**src/rtl/dmem_arbiter_pkg.sv**
```systemverilog
// dmem_arbiter_pkg: shared types for the data memory arbiter (datapath widths, FSM states, port select, lock counter width)
package dmem_arbiter_pkg;
  typedef logic [31:0] DataPath;
  typedef logic [31:0] DataAddrPath;
  typedef enum logic [1:0] {IDLE, OWN0, OWN1} ArbState;
  typedef enum logic {ARB_PORT0, ARB_PORT1} ArbPortSel;
  localparam int ARB_LOCK_CNT_WIDTH = 8;
endpackage

```
**src/rtl/dmem_arb_pick.sv**
```systemverilog
// dmem_arb_pick: combinational winner select for the data memory arbiter
// Ports: req0/req1 requests, rr_ptr round-robin pointer, state arbiter FSM state, gnt one-hot grant vector {port1, port0}
module dmem_arb_pick
  import dmem_arbiter_pkg::*;
#(
  parameter int PRIORITY_MODE = 0
) (
  input  logic       req0,
  input  logic       req1,
  input  ArbPortSel  rr_ptr,
  input  ArbState    state,
  output logic [1:0] gnt
);
  logic w_win1;
  // Port 1 wins alone, or on a tie when round-robin points at it
  assign w_win1 = req1 & (!req0 | (PRIORITY_MODE == 0 && rr_ptr == ARB_PORT1));
  assign gnt = state == OWN0 ? {1'b0, req0} :
               state == OWN1 ? {req1, 1'b0} :
               {w_win1, req0 & !w_win1};
endmodule

```
**src/rtl/dmem_arbiter.sv**
```systemverilog
// dmem_arbiter: shares one single-beat data memory between two requesters with optional bounded lock
// Ports: clk, rst (async, active-low); per port reqN/weN/addrN/wdataN/lockN in, gntN/rvalidN/rdataN out;
//        memAddr/memDataIn/memWrEnable to memory, memDataOut from memory; lockTimeout pulses on forced release
module dmem_arbiter
  import dmem_arbiter_pkg::*;
#(
  parameter int PRIORITY_MODE   = 0,
  parameter int MAX_LOCK_CYCLES = 16
) (
  input  logic        clk,
  input  logic        rst,
  input  logic        req0,
  input  logic        req1,
  input  logic        we0,
  input  logic        we1,
  input  DataAddrPath addr0,
  input  DataAddrPath addr1,
  input  DataPath     wdata0,
  input  DataPath     wdata1,
  input  logic        lock0,
  input  logic        lock1,
  output logic        gnt0,
  output logic        gnt1,
  output logic        rvalid0,
  output logic        rvalid1,
  output DataPath     rdata0,
  output DataPath     rdata1,
  output DataAddrPath memAddr,
  output DataPath     memDataIn,
  output logic        memWrEnable,
  input  DataPath     memDataOut,
  output logic        lockTimeout
);
  localparam logic [ARB_LOCK_CNT_WIDTH-1:0] LOCK_MAX = ARB_LOCK_CNT_WIDTH'(MAX_LOCK_CYCLES);
  ArbState                       r_state;
  ArbPortSel                     r_rr_ptr;
  logic [ARB_LOCK_CNT_WIDTH-1:0] r_lock_cnt;
  logic [1:0]                    r_rvalid;
  logic                          r_lock_timeout;
  logic [1:0]                    w_pick;
  logic [1:0]                    w_gnt;
  logic                          w_forced;
  logic                          w_lock;
  logic                          w_own_lock;
  dmem_arb_pick #(.PRIORITY_MODE(PRIORITY_MODE)) u_pick (
    .req0   (req0),
    .req1   (req1),
    .rr_ptr (r_rr_ptr),
    .state  (r_state),
    .gnt    (w_pick)
  );
  // The forced-release cycle grants nothing so the owner cannot sneak one more access in
  assign w_forced    = r_state != IDLE && r_lock_cnt == LOCK_MAX;
  assign w_gnt       = (rst && !w_forced) ? w_pick : 2'b00;
  assign gnt0        = w_gnt[0];
  assign gnt1        = w_gnt[1];
  assign w_lock      = w_gnt[1] ? lock1 : lock0;
  assign w_own_lock  = r_state == OWN1 ? lock1 : lock0;
  assign memAddr     = w_gnt[1] ? addr1 : w_gnt[0] ? addr0 : '0;
  assign memDataIn   = w_gnt[1] ? wdata1 : w_gnt[0] ? wdata0 : '0;
  assign memWrEnable = w_gnt[1] ? we1 : w_gnt[0] ? we0 : 1'b0;
  assign rvalid0     = r_rvalid[0];
  assign rvalid1     = r_rvalid[1];
  assign rdata0      = memDataOut;
  assign rdata1      = memDataOut;
  assign lockTimeout = r_lock_timeout;
  always_ff @(posedge clk or negedge rst) begin
    if (!rst) begin
      r_state        <= IDLE;
      r_rr_ptr       <= ARB_PORT0;
      r_lock_cnt     <= '0;
      r_rvalid       <= 2'b00;
      r_lock_timeout <= 1'b0;
    end else begin
      r_rvalid       <= {w_gnt[1] & req1 & !we1, w_gnt[0] & req0 & !we0};
      r_lock_timeout <= w_forced;
      if (w_forced) begin
        r_state    <= IDLE;
        r_lock_cnt <= '0;
        r_rr_ptr   <= r_state == OWN0 ? ARB_PORT1 : ARB_PORT0;
      end else if (|w_gnt) begin
        r_rr_ptr   <= w_gnt[0] ? ARB_PORT1 : ARB_PORT0;
        r_state    <= w_lock ? (w_gnt[0] ? OWN0 : OWN1) : IDLE;
        r_lock_cnt <= w_lock ? r_lock_cnt + 8'd1 : '0;
      end else if (r_state != IDLE) begin
        // Owner idles: a held lock keeps ownership and still counts toward the timeout
        r_state    <= w_own_lock ? r_state : IDLE;
        r_lock_cnt <= w_own_lock ? r_lock_cnt + 8'd1 : '0;
      end
    end
  end
endmodule

```
**config.mk**
```make
export PLATFORM = asap7
export DESIGN_NAME = dmem_arbiter
export DESIGN_NICKNAME = d
export VERILOG_FILES = /design/src/rtl/dmem_arbiter_pkg.sv /design/src/rtl/dmem_arb_pick.sv /design/src/rtl/dmem_arbiter.sv
export SDC_FILE = /design/constraint.sdc
export NUM_CORES = 1
export LEC_CHECK = 0
export BUFFER_PORTS_ARGS = -buffer_cell BUFx2_ASAP7_75t_R
export CORE_UTILIZATION = 33
export CORNER = BC
export CTS_BUF_LIST = BUFx8_ASAP7_75t_R BUFx16f_ASAP7_75t_R
export DETAILED_ROUTE_END_ITERATION = 7
export PLACE_DENSITY = 0.92
export SYNTH_ARGS = -nofsm -noshare
export SYNTH_HDL_FRONTEND = slang
export SYNTH_HIERARCHICAL = 1
export SYNTH_MINIMUM_KEEP_SIZE = 0
export SYNTH_SLANG_ARGS = --single-unit
```
**constraint.sdc**
```tcl
# times in ps, capacitances in fF
create_clock -name clk -period 270 [get_ports clk]
set_input_delay 27 -clock clk [delete_from_list [all_inputs] [get_ports clk]]
set_output_delay 27 -clock clk [all_outputs]
set_load 1 [all_outputs]
```
# Word level (Yosys, flattened, before mapping)
# Cells that the tools add are included.
# W data, S select, Z words.
# op_classes
n_addsub	1
eq_ne	4
n_mux	26
bitwise_logic	7
reduce_logical	12
# ops
op	count
$mux W32	4
$mux W8	5
$mux W2	9
$add A8 B1 Y8 const B	1
$eq A8 B5 Y1 const B	1
$mux W1	8
$and A1 B1 Y1	6
$logic_not A1 Y1	5
$reduce_bool A2 Y1	2
$ne A3 B2 Y1 const B	1
$reduce_bool A3 Y1	1
$eq A2 B1 Y1 const B	1
$eq A2 B2 Y1 const B	1
$logic_and A1 B1 Y1	2
$reduce_and A2 Y1	1
$reduce_or A2 Y1	1
$or A1 B1 Y1	1
# totals
register_bits	14
inputBits	168
output_inout_bits	134
wordCells	55

# Longest topological paths before layout
# depth
word_depth	12
depth_mapped	11
ltp_nobuf	9

# Cells and area by module
# The synthesis kept the hierarchy.
# modules_own_cells
mod	instances	cells_each	area_per_inst_um2	seq_area_each_um2
dmem_arbiter	1	242	26.346	5.307
dmem_arb_pick	1	9	0.802	0.000

# Worst setup path before layout
# Ideal clock, no wire load.
# synth_timing
path_type	reg-to-reg
start	register r_state[0]
end	register r_lock_cnt[7]
setup_time_ps	14.9
t_arrival_ps	233.9
required_time_ps	255.1
setup_slack_ps	21.2
stages_incl_launch_ff	11
n_path_buf	1
synth_period_minus_slack_ps	248.8
cell_sequence	DFFASRHQNx1 -> BUFx2 -> INVx1 -> INVx2 -> OA211x2 -> AO21x2 -> OAI21x1 -> AND3x1 -> OR5x1 -> XOR2x2 -> AND3x1
# synth_between
elab_cells_between_ends	18
cone_classes	eq/ne: 2; mux: 10; reduce/logical: 6
# synth_lines
item	line	source
start: declaration	dmem_arbiter.sv:35	ArbState r_state;
start signal: assignment	dmem_arbiter.sv:83	r_state <= w_lock ? (w_gnt[0] ? OWN0 : OWN1) : IDLE;
start signal: assignment	dmem_arbiter.sv:87	r_state <= w_own_lock ? r_state : IDLE;
$eq A2 B2 Y1	dmem_arb_pick.sv:18	state == OWN1 ? {req1, 1'b0} :
$mux W2	dmem_arb_pick.sv:18	
$mux W2 (*)	dmem_arb_pick.sv:17	assign gnt = state == OWN0 ? {1'b0, req0} :
named net w_pick[1]	dmem_arbiter.sv:40	logic [1:0] w_pick;
$mux W2 (*)	dmem_arbiter.sv:54	assign w_gnt = (rst && !w_forced) ? w_pick : 2'b00;
$mux W1	dmem_arbiter.sv:57	assign w_lock = w_gnt[1] ? lock1 : lock0;
$mux W8	dmem_arbiter.sv:84	r_lock_cnt <= w_lock ? r_lock_cnt + 8'd1 : '0;
$mux W8	dmem_arbiter.sv:81	end else if (|w_gnt) begin
$mux W8	dmem_arbiter.sv:77	if (w_forced) begin
end signal: assignment	dmem_arbiter.sv:84	
end signal: assignment	dmem_arbiter.sv:88	r_lock_cnt <= w_own_lock ? r_lock_cnt + 8'd1 : '0;
end: declaration	dmem_arbiter.sv:37	logic [ARB_LOCK_CNT_WIDTH-1:0] r_lock_cnt;
# Mark *: on every way through the listed nets, which the timed path passes. The rest lies on a longest branch. The select of a mux whose other input is x is not followed.
# A chain may end at the register's enable or synchronous reset.

# Worst setup path in the final report
# layout_timing
start	register r_state[0]
end	output memAddr[4]
# layout_between
elab_cells_between_ends	11
cone_classes	eq/ne: 2; mux: 5; reduce/logical: 4
# layout_lines
item	line	source
$eq A2 B2 Y1	dmem_arb_pick.sv:18	
$mux W2	dmem_arb_pick.sv:18	
$mux W2 (*)	dmem_arb_pick.sv:17	
named net w_pick[1]	dmem_arbiter.sv:40	
$mux W2 (*)	dmem_arbiter.sv:54	
$mux W32 (*)	dmem_arbiter.sv:59	assign memAddr = w_gnt[1] ? addr1 : w_gnt[0] ? addr0 : '0;
end: declaration	dmem_arbiter.sv:28	output DataAddrPath memAddr,
# Mark *: on every way through the listed nets, which the timed path passes. The rest lies on a longest branch.

==> results.md <==
- Maxcap violations: 0
- FP Rows: 33
- Mean routed wirelength per cell: about 2.8 um
- Failing checks: negative setup slack
- Worst skew pair latency: ~33 ps
- Routed Antenna Nets: 0
- Cells after Synth: 251
- P&R area growth vs syn: 53.3%
- Most numerous cell in the Yosys netlist: BUFx2
- Total number of yosys warnings: 33
- Async SR Flop Fraction: 100%
- HPWL after DPL: between 1 and 1.5 mm
- Synth area leaders: AO32x1, BUFx2, DFFASRHQNx1, AND3x1, INVx1
- Post-synth top cells: BUFx2, AO32x1, INVx1
- Setup skew after layout: 0.880 ps
- Sequential element share of the synthesized area: just under 20%
- DR vias: ~3,500
- Worst-path clk slew: slightly below 10 ps
- # fillers: around 430
- Worst slew pin tran: about 65 ps
- IO Count: around 300
- First drt pass iteration count: 4
- Diodes inserted: 0
- Final Total Pwr: around 0.00053 W
- 1st-iter DRT viols: between 100 and 150
- Longest Clk Path Bufs: 2
- Global-route wire length before repair: approximately 1.8 mm
- Vias per Instance: 7.48
- Worst setup EP type: primary output
- Max Slew Vio Count: 0
- CTS tree: done
- RR Startpoint: r_state[0]
- Synth Cell Area: approximately 27 um2
- Yosys reg bits: 14
- R2r setup slk: 11 ps
- Peak Freq: between 3 and 4 GHz
- Final worst slack: -5.06 ps
- Startpoint Class: flop
- Placer congestion estimate: around 0.62
- Lkg Pwr: approximately 25 nW
- CTS Sinks: 14
- Final-report hold violation count: 0
- Die Y: between 10 and 15 um
- RR Endpoint: r_lock_cnt[7]
- Tmin final: about 280 ps
- Synth area leader: AO32x1
- Worst vdd ir: between 4000 and 5000 uV
- WP data required: approximately 240 ps
- Post-synth cell types: 31
- Worst-path fanout max: 17
- Root buf cell: BUFx8
- Fraction of layout cells with a size suffix above 1: 62.9%
- Main synth FF type: DFFASRHQNx1
- Placement Cell Area: ~38 um2
- Largest net degree at the start of global routing: 47
- Multi-input gate area: between 10 and 15 um2
- Share of the synthesized area in the top cell type: 28.4%
- RSZ-0062 raised after global routing: yes
- Synth Area per Inst: between 0.1 and 0.15 um2
- Hold WS: about 1.4 ps
- Setup_tns: -70.4 ps
- Arrival @ worst endpoint: around 250 ps
- Hold Path Class: input pin to async pin
- Overflow after GRT: 0
- R2R depth: 10
- GRT Total Usage: between 10% and 20%
- Die W: 11.1 um
- Hold_buf cts: 0
- Vias in the first global route: about 3,300
- Initial Utilization: between 30 and 40%
- Final worst-path cycle share: 102%
- Layout Nets: around 570
- Die Area: between 100 and 150 um2
- Pre-CTS setup slack: 10.9 ps
- Storage cell area: about 5.3 um2
- DRC: 0
- Outcome: complete, but fails checks
- Total power per unit cell area: 12,600 mW/mm2
- H-tree depth reported by CTS: 1
- Total Routed Length: between 1 and 1.5 mm
- TritonCTS buffer count: 3
- Crit Path Class: flop to primary output
- Slew margin rel.: 79.7%
- Port bufs: a little over 200
- Placeable Area: ~80 um2
- Setup violations, final: 31
- Cell area after layout: about 42 um2
## metrics by stage
| step | cells | util (%) |
|---|---|---|
| final | 468 | 51.8 |
| after global routing | 468 | 51.8 |
| after CTS | 464 | 50.5 |
| after detailed placement | 453 | 47.9 |
| after global placement | 453 | 47.9 |
| after floorplan | 264 | - |
## cells in the final DEF, fill, tap and decap left out, drive strengths merged
cell type	count
BUF	224
AO32	66
INV	23
DFFASRHQN	14
TIEHI	14
AND3	10
AO21	7
OR3	5
NAND2	5
AND4	5
AND2	4
OA21	4
OAI21	4
NOR2	3
OR4	2
OR5	2
XOR2	2
AND5	1
OR2	1
AOI22	1
NAND3	1
XNOR2	1
AO22	1
OA211	1
MAJ	1
## power by group
| group | total, W | internal [W] | leakage, nW | switching, W |
|---|---|---|---|---|
| Combinational | 0.000350 | 0.000185 | 22.5 | 0.000165 |
| Sequential | 0.0000805 | 0.0000721 | 1.45 | 0.00000834 |
| Clock | 0.0000955 | 0.0000667 | 0.609 | 0.0000288 |
| Total | 0.000526 | 0.000324 | 24.6 | 0.000202 |
## timing repair
item | CTS | global route
pin swaps | 4 | 7
setup buffers | 3 | 2
gates cloned | 4 | 2
endpoints found under the setup margin | 65 | 65
gates resized for setup | 22 | 45
## state kept, by name, summed over array words and instances (netlist names)
register / flops
r_lock_cnt: 8
r_rvalid: 2
r_state: 2
lockTimeout: 1
r_rr_ptr: 1
## layer usage
layer	GRT usage (%)	up-vias	routed length, um
M6	1.57	2	16
M1	-	1189	-
M5	14.0	27	252
M3	18.7	406	486
M7	0	-	0
M4	7.92	188	234
M2	20.3	1687	342
## how the worst max path moves through the flow
stage | startpoint | cells past startpoint | slack, ps | to
after global routing | r_state[0] | 9 | -10 | memDataIn[5]
after global placement | r_state[1] | 8 | 18 | memDataIn[5]
after CTS | r_state[0] | 9 | -2 | memDataIn[5]
after floorplan | r_state[0] | 10 | 21 | r_lock_cnt[7]
after detailed placement | r_state[1] | 8 | 11 | memDataIn[5]
final | r_state[0] | 9 | -5 | memAddr[4]
## cell families (layout without fill, tap and decap cells)
group                    after synthesis  after routing  synth area share (%)
AND/OR/NAND/NOR                       39             39                  14.0
adder cells (fa/ha/maj)                1              1                 0.483
other                                  1             14                 0.161
buffers and inverters                109            247                  28.7
flip-flops                            14             14                  19.5
XOR/XNOR                               3              3                  1.77
AO/OA/AOI/OAI                         84             84                  35.3
## layout make-up
| class | instances | area share, % |
|---|---|---|
| repair buffers | 220 | 41.5 |
| multi-input cells | 127 | 34.5 |
| flip-flops and latches | 14 | 12.7 |
| well taps | 66 | 4.62 |
| inverters | 20 | 2.56 |
| clock buffers | 4 | 1.68 |
| tie cells | 14 | 1.47 |
| repair inverters | 3 | 0.946 |
## worst max-delay path, cell delays in order (launching register included)
cell	delay (ps)
DFFASRHQNx1	42
INVx1	13
INVx2	9
OA211x2	26
AO21x2	23
NAND2x2	10
OR2x6	28
INVx5	16
AO32x1	26
BUFx2	15
Power figures use the tool's default switching activity.
